[src/rtl/vga_pkg.sv]
// Shared codes for the reaction-time game: the image-select values understood by
// the VGA image mux, the controller state encoding and the LFSR seed.
package vga_pkg;

    // Image-select codes; the VGA image mux decodes these same values
    localparam logic [2:0] SCR_MENU   = 3'd0;
    localparam logic [2:0] SCR_RED    = 3'd1;
    localparam logic [2:0] SCR_GREEN  = 3'd2;
    localparam logic [2:0] SCR_RESULT = 3'd3;
    localparam logic [2:0] SCR_EARLY  = 3'd4;

    // Controller states; GO_PEND and GO both show the green image
    typedef logic [2:0] ctrlState_t;
    localparam ctrlState_t ST_MENU    = 3'd0;
    localparam ctrlState_t ST_DELAY   = 3'd1;
    localparam ctrlState_t ST_GO_PEND = 3'd2;
    localparam ctrlState_t ST_GO      = 3'd3;
    localparam ctrlState_t ST_RESULT  = 3'd4;
    localparam ctrlState_t ST_EARLY   = 3'd5;

    // Non-zero seed so the LFSR never locks up in the all-zero state
    localparam logic [15:0] LFSR_SEED = 16'hACE1;

    // Image shown while the controller sits in a given state
    function automatic logic [2:0] screenOf(input ctrlState_t st);
        logic [2:0] scr;
        scr = SCR_MENU;
        case (st)
            ST_MENU:    scr = SCR_MENU;
            ST_DELAY:   scr = SCR_RED;
            ST_GO_PEND: scr = SCR_GREEN;
            ST_GO:      scr = SCR_GREEN;
            ST_RESULT:  scr = SCR_RESULT;
            ST_EARLY:   scr = SCR_EARLY;
            default:    scr = SCR_MENU;
        endcase
        return scr;
    endfunction

    // One step of the 16-bit Fibonacci LFSR with taps 16,14,13,11
    function automatic logic [15:0] lfsrNext(input logic [15:0] cur);
        logic feedback;
        feedback = cur[15] ^ cur[13] ^ cur[12] ^ cur[10];
        return {cur[14:0], feedback};
    endfunction

endpackage

[src/rtl/reaction_test_ctrl_ms_timer.sv]
// Millisecond time base: a cycle prescaler feeding a saturating millisecond counter.
// Both restart from zero whenever clear is asserted.
module ms_timer #(
    parameter int CYCLES_PER_MS = 50000,
    parameter int WIDTH         = 14,
    parameter int MAX_COUNT     = 9999
) (
    input  logic             clk,
    input  logic             iResetn,
    input  logic             clear,
    output logic             tick,
    output logic [WIDTH-1:0] count
);

    localparam int PRE_W = (CYCLES_PER_MS > 1) ? $clog2(CYCLES_PER_MS) : 1;

    logic [PRE_W-1:0] prescaler;

    assign tick = (prescaler == PRE_W'(CYCLES_PER_MS - 1));

    // Prescaler wraps every millisecond; the count saturates so it never passes MAX_COUNT
    always_ff @(posedge clk or negedge iResetn) begin
        if (!iResetn) begin
            prescaler <= '0;
            count     <= '0;
        end else if (clear) begin
            prescaler <= '0;
            count     <= '0;
        end else if (tick) begin
            prescaler <= '0;
            if (count != WIDTH'(MAX_COUNT)) begin
                count <= count + WIDTH'(1);
            end
        end else begin
            prescaler <= prescaler + PRE_W'(1);
        end
    end

endmodule

[src/rtl/reaction_test_ctrl.sv]
// Game-flow sequencer for the reaction-time benchmark: chooses the image to draw,
// waits a pseudo-random red period, then times the player from the first fully
// drawn green frame until the key press (or a timeout).
module reaction_test_ctrl
    import vga_pkg::*;
#(
    parameter int CYCLES_PER_MS = 50000,
    parameter int MIN_DELAY_MS  = 1000,
    parameter int RAND_BITS     = 11,
    parameter int MAX_MS        = 9999
) (
    input  logic        clk,
    input  logic        iResetn,
    input  logic        iKeyPress,
    input  logic        iFrameDone,
    output logic [2:0]  oScreenSel,
    output logic        oScreenChg,
    output logic [13:0] oReactionMs,
    output logic        oResultValid,
    output logic        oTimeout
);

    // The red delay must fit the 14-bit target register
    generate
        if ((RAND_BITS < 1) || (RAND_BITS > 16) ||
            (MIN_DELAY_MS + (1 << RAND_BITS) - 1 >= (1 << 14))) begin : gBadDelayRange
            $error("reaction_test_ctrl: MIN_DELAY_MS + 2**RAND_BITS - 1 must be below 2**14");
        end
    endgenerate

    ctrlState_t  state;
    ctrlState_t  nextState;
    logic        keyPrev;
    logic        press;
    logic [15:0] lfsr;
    logic [13:0] target;
    logic [13:0] msCount;
    logic        tick;
    logic        timerClear;
    logic        enterDelay;
    logic        resultPress;
    logic        resultTimeout;

    assign press = iKeyPress & ~keyPrev;

    ms_timer #(
        .CYCLES_PER_MS (CYCLES_PER_MS),
        .WIDTH         (14),
        .MAX_COUNT     (MAX_MS)
    ) uTimer (
        .clk     (clk),
        .iResetn (iResetn),
        .clear   (timerClear),
        .tick    (tick),
        .count   (msCount)
    );

    // Next-state decision; a press always beats a tick or frame-done in the same cycle
    always_comb begin
        nextState     = state;
        resultPress   = 1'b0;
        resultTimeout = 1'b0;
        case (state)
            ST_MENU: begin
                if (press) nextState = ST_DELAY;
            end
            ST_DELAY: begin
                if (press) begin
                    nextState = ST_EARLY;
                end else if (tick && (msCount + 14'd1 == target)) begin
                    nextState = ST_GO_PEND;
                end
            end
            ST_GO_PEND: begin
                if (press) begin
                    nextState = ST_EARLY;
                end else if (iFrameDone) begin
                    nextState = ST_GO;
                end
            end
            ST_GO: begin
                if (press) begin
                    nextState   = ST_RESULT;
                    resultPress = 1'b1;
                end else if (tick && (msCount + 14'd1 == 14'(MAX_MS))) begin
                    nextState     = ST_RESULT;
                    resultTimeout = 1'b1;
                end
            end
            ST_RESULT: begin
                if (press) nextState = ST_MENU;
            end
            ST_EARLY: begin
                if (press) nextState = ST_MENU;
            end
            default: nextState = ST_MENU;
        endcase
    end

    // Timer restarts on entry to the red wait and to the timed green phase
    always_comb begin
        enterDelay = (nextState == ST_DELAY) && (state != ST_DELAY);
        timerClear = enterDelay || ((nextState == ST_GO) && (state != ST_GO));
    end

    // State and image select move together; the change pulse flags a new image code
    always_ff @(posedge clk or negedge iResetn) begin
        if (!iResetn) begin
            state      <= ST_MENU;
            oScreenSel <= SCR_MENU;
            oScreenChg <= 1'b0;
        end else begin
            state      <= nextState;
            oScreenSel <= screenOf(nextState);
            oScreenChg <= (screenOf(nextState) != oScreenSel);
        end
    end

    // Key edge detector and free-running LFSR
    always_ff @(posedge clk or negedge iResetn) begin
        if (!iResetn) begin
            keyPrev <= 1'b0;
            lfsr    <= LFSR_SEED;
        end else begin
            keyPrev <= iKeyPress;
            lfsr    <= lfsrNext(lfsr);
        end
    end

    // Red-screen length is sampled from the LFSR at the moment the red wait starts
    always_ff @(posedge clk or negedge iResetn) begin
        if (!iResetn) begin
            target <= '0;
        end else if (enterDelay) begin
            target <= 14'(MIN_DELAY_MS) + 14'(lfsr[RAND_BITS-1:0]);
        end
    end

    // Result register, one-cycle valid pulse and sticky timeout flag
    always_ff @(posedge clk or negedge iResetn) begin
        if (!iResetn) begin
            oReactionMs  <= '0;
            oResultValid <= 1'b0;
            oTimeout     <= 1'b0;
        end else begin
            oResultValid <= resultPress | resultTimeout;
            if (resultPress) begin
                oReactionMs <= msCount;
            end else if (resultTimeout) begin
                oReactionMs <= 14'(MAX_MS);
            end
            if (enterDelay) begin
                oTimeout <= 1'b0;
            end else if (resultTimeout) begin
                oTimeout <= 1'b1;
            end
        end
    end

endmodule

[config.mk]
export PLATFORM = ihp-sg13g2
export DESIGN_NAME = reaction_test_ctrl
export DESIGN_NICKNAME = d
export VERILOG_FILES = /design/src/rtl/vga_pkg.sv /design/src/rtl/reaction_test_ctrl_ms_timer.sv /design/src/rtl/reaction_test_ctrl.sv
export SDC_FILE = /design/constraint.sdc
export NUM_CORES = 1
export LEC_CHECK = 0
export BUFFER_PORTS_ARGS = -buffer_cell sg13g2_buf_2
export CAP_MARGIN = 20
export CORE_MARGIN = 25
export CORE_UTILIZATION = 45
export CTS_BUF_LIST = sg13g2_buf_16
export CTS_CLUSTER_SIZE = 8
export DETAILED_ROUTE_END_ITERATION = 12
export GPL_TIMING_DRIVEN = 1
export HOLD_SLACK_MARGIN = 0.03
export PLACE_DENSITY = 0.64
export SYNTH_ARGS = -nofsm -noshare
export SYNTH_HDL_FRONTEND = slang
export SYNTH_SLANG_ARGS = --single-unit
[constraint.sdc]
create_clock -name clk -period 2.8 [get_ports clk]
set_input_delay 0.56 -clock clk [delete_from_list [all_inputs] [get_ports clk]]
set_output_delay 0.56 -clock clk [all_outputs]
set_load 0.03 [all_outputs]
==> results.sh <==
export IMPL_outcome="finished, violations left"
export IMPL_violations="fanout limit"
export IMPL_worstHoldPathType="flop to flop"
export IMPL_grt_first_pass_wirelength_mm=19.1
export IMPL_powerDensity_nw_per_um2=456
export IMPL_tritoncts="built"
export IMPL_rsz0062_at_grt="no"
export IMPL_clkPwrFrac_pct=33.2
export IMPL_arrival_ns=2.30
export IMPL_finish_utilization_pct=53.2
export IMPL_critPathLaunch="uTimer.count[2]"
export IMPL_reg2reg_to="oScreenChg"
export IMPL_p_leak_nw=516
export IMPL_place_gp_congestion=0.494
export IMPL_slew_violations=0
export IMPL_hold_buffers=0
export IMPL_synth_nets=424
export IMPL_worstSetupPathType="flop to flop"
export IMPL_fin_worst_skew_ns=0.0103
export IMPL_drive_gt1_share_pct=10.2
export IMPL_r2r_slack_ns=0.60
export IMPL_dp_hpwl_mm=8.54
export IMPL_firstDrtPassIters=4
export IMPL_antenna_left=0
export IMPL_switching_share_pct=21.1
export IMPL_synthCells=420
export IMPL_relSlewSlack_pct=72.3
export IMPL_io_buffers=23
export IMPL_end_kind="flop"
export IMPL_combPwrFrac_pct=13.9
export IMPL_synthFlopType="dfrbpq_1"
export IMPL_yosysWarningCount=1
export IMPL_initial_core_util_pct=46.3
export IMPL_viasPerCell=6.12
export IMPL_cts_clk_slew_worst_paths_ns=0.02
export IMPL_yosysTopAreaCell="dfrbpq_1"
export IMPL_finalSetupTns_ns=0
export IMPL_crit_family="simple AND/OR/NAND/NOR gates"
export IMPL_dieArea_um2=31500
export IMPL_numCtsBuffers=17
export IMPL_syn_area_per_cell_um2=17.4
export IMPL_synth_seq_cells=82
export IMPL_synth_top_area_share_pct=54.9
export IMPL_max_freq_mhz=454
export IMPL_clock_latency_ns=0.22
export IMPL_overflow=0
export IMPL_n_fill_cell=862
export IMPL_cpPeakStageDelay_ns=0.36
export IMPL_antennaDiodeCount=0
export IMPL_tightest_slew_ns=0.694
export IMPL_min_from="lfsr[5]"
export IMPL_routedWlPerCell_um=23.9
export IMPL_grt_use_total_pct=5.27
export IMPL_root_buffer="buf_16"
export IMPL_register_area_um2=4020
export IMPL_crit_path_max_fanout=8
export IMPL_worstPathCellList="nand4_1 > nor3_2 > mux2_2 > or4_2 > o21ai_1 > and4_1 > mux2_1 > nor4_2"
export IMPL_num_vias=2952
export IMPL_slowest_stage="nand4_1"
export IMPL_dieHeight_um=178
export IMPL_grt_start_max_net_pins=17
export IMPL_worstRegToRegCells=8
export IMPL_io_pins=24
export IMPL_cp_start_kind="flop"
export IMPL_antenna_found_initial=0
export IMPL_timing_critical_path_buf_inv=0
export IMPL_die_w_um=178
export IMPL_finalHoldViolCount=0
export IMPL_drc=0
export IMPL_cts_resized=0
export IMPL_clock_sinks=82
export IMPL_nets=474
export IMPL_taps=0
export IMPL_seqPwrFrac_pct=52.9
export IMPL_drtIter0Drc=135
export IMPL_grt_pass1_vias=3079
export IMPL_finalSetupViolations=0
export IMPL_drt_wl_total_mm=11.5
export IMPL_coreArea_um2=15800
export IMPL_clock_path_buffers=2
export IMPL_p_int_mw=3.03
export IMPL_placementRows=33
export IMPL_multi_input_comb_area_um2=2910
export IMPL_crit_cells=8
export IMPL_area_growth_pct=15.0
export IMPL_r2r_start="uTimer.count[2]"
export IMPL_h_tree_depth=4
export IMPL_netlist_area_um2=7320
export IMPL_finalCritPeriodShare_pct=78.7
export IMPL_crit_path_end="oScreenChg"
export IMPL_drv_fanout=1
export IMPL_ys_top_cells_by_area="dfrbpq_1 (55%), xnor2_1 (5.8%), nor2_1 (5.7%)"
export IMPL_vdd_drop_max_uv=6050
export IMPL_maxCapViolCount=0
export IMPL_p_switching_uw=810
export IMPL_yosys_cell_types_count=35
export IMPL_cp_required_ns=2.89
export IMPL_cts_setup_buffers=0
export IMPL_yosysSeqAreaShare_pct=54.9
export IMPL_period_needed_ns=2.20
-- cell families (layout without fill, tap and decap cells) --
| kind of cell | count (synthesis) | in the layout | share of synthesized area [%] |
|---|---|---|---|
| mux | 8 | 8 | 2.01 |
| compound gates | 47 | 47 | 6.64 |
| buf+inv | 62 | 124 | 5.38 |
| simple gates | 176 | 176 | 22.2 |
| xor+xnor | 45 | 45 | 8.92 |
| flops | 82 | 82 | 54.9 |
-- state kept, by name, summed over array words and instances (netlist names) --
name              cells
keyPrev               1
lfsr                 16
oReactionMs          14
oResultValid          1
oScreenChg            1
oScreenSel            3
oTimeout              1
state                 3
target               12
uTimer.count         14
uTimer.prescaler     16
-- worst min-delay path by stage --
| stage | end | slack [ns] | cells after the start |
|---|---|---|---|
| 2_1_floorplan | lfsr[6] | 0.19 | 0 |
| 3_3_place_gp | lfsr[6] | 0.20 | 0 |
| 3_5_place_dp | lfsr[3] | 0.20 | 0 |
| 4_1_cts | lfsr[6] | 0.21 | 0 |
| 5_1_grt | lfsr[3] | 0.21 | 0 |
| 6_report | lfsr[6] | 0.20 | 0 |
-- layer usage --
metal / routed length [um] / track usage [%] / vias to the layer above
Metal2: 6130 / 13.1 / 1329
Metal5: 0 / 0 / -
Metal4: 207 / 0 / 0
Metal3: 5160 / 8.49 / 45
Metal1: - / - / 1578
-- worst register-to-register path, stage by stage (launching register included) --
cell and delay [ns]:
dfrbpq_1 0.24, nand4_1 0.36, nor3_2 0.27, mux2_2 0.24
or4_2 0.29, o21ai_1 0.31, and4_1 0.24, mux2_1 0.11
nor4_2 0.03
-- through the flow --
stage	power, mW	instance area [um^2]	cells	hold WS (ns)	setup WS [ns]
2_1_floorplan	2.42	7320	420	0.193	0.933
3_3_place_gp	2.55	7570	451	0.198	0.732
3_5_place_dp	2.57	7570	451	0.198	0.641
4_1_cts	3.86	8420	482	0.206	0.630
5_1_grt	4.00	8420	482	0.209	0.478
6_report	3.84	8420	482	0.205	0.595
-- placed cells by master (no fill, tap or decap), types with 7 or more instances in the layout --
master    Yosys  routed
buf_1        11      25
nand3_1      11      11
nor2b_1       8       8
buf_2         6      24
o21ai_1       8       8
xor2_1       16      16
a22oi_1      17      17
and2_1        7       7
nand2_1      21      21
nand4_1      11      11
nor3_1       16      16
and4_1        8       8
dfrbpq_1     82      82
nor2_1       57      57
mux2_1        7       7
inv_1        43      57
xnor2_1      29      29
a21oi_1      15      15
nand2b_1     11      11
buf_16        0      17
-- Yosys cell counts (2+ instances only) --
cell type and number:
nand3b_1 3, nand4_1 11, or2_1 4, xor2_1 16
nand2b_1 11, a21oi_1 15, nor4_1 5, mux2_1 7
and2_1 7, nor4_2 2, nand2_1 21, and4_1 8
xnor2_1 29, buf_2 6, nor2b_1 8, a22oi_1 17
nor2_1 57, and3_1 4, buf_1 11, nor3_1 16
or3_1 2, o21ai_1 8, inv_1 43, or4_1 3
dfrbpq_1 82, a21o_1 5, nand3_1 11
-- power by group through the flow --
stage	clock network [mW]	logic (mW)	registers, mW
floorplan	0	0.418	2.00
global placement	0	0.518	2.03
detailed placement	0	0.530	2.04
CTS	1.29	0.536	2.03
global route	1.35	0.598	2.06
finish	1.27	0.533	2.03
-- area by class of cell --
cell class | instances | share of cell area [%]
clock buffer | 17 | 9.16
clock inverter | 14 | 0.905
inverter | 44 | 2.91
multi-input combinational | 276 | 34.6
sequential | 82 | 47.7
timing repair buffer | 49 | 4.74
Note: power is estimated with default switching activity, not from simulation.
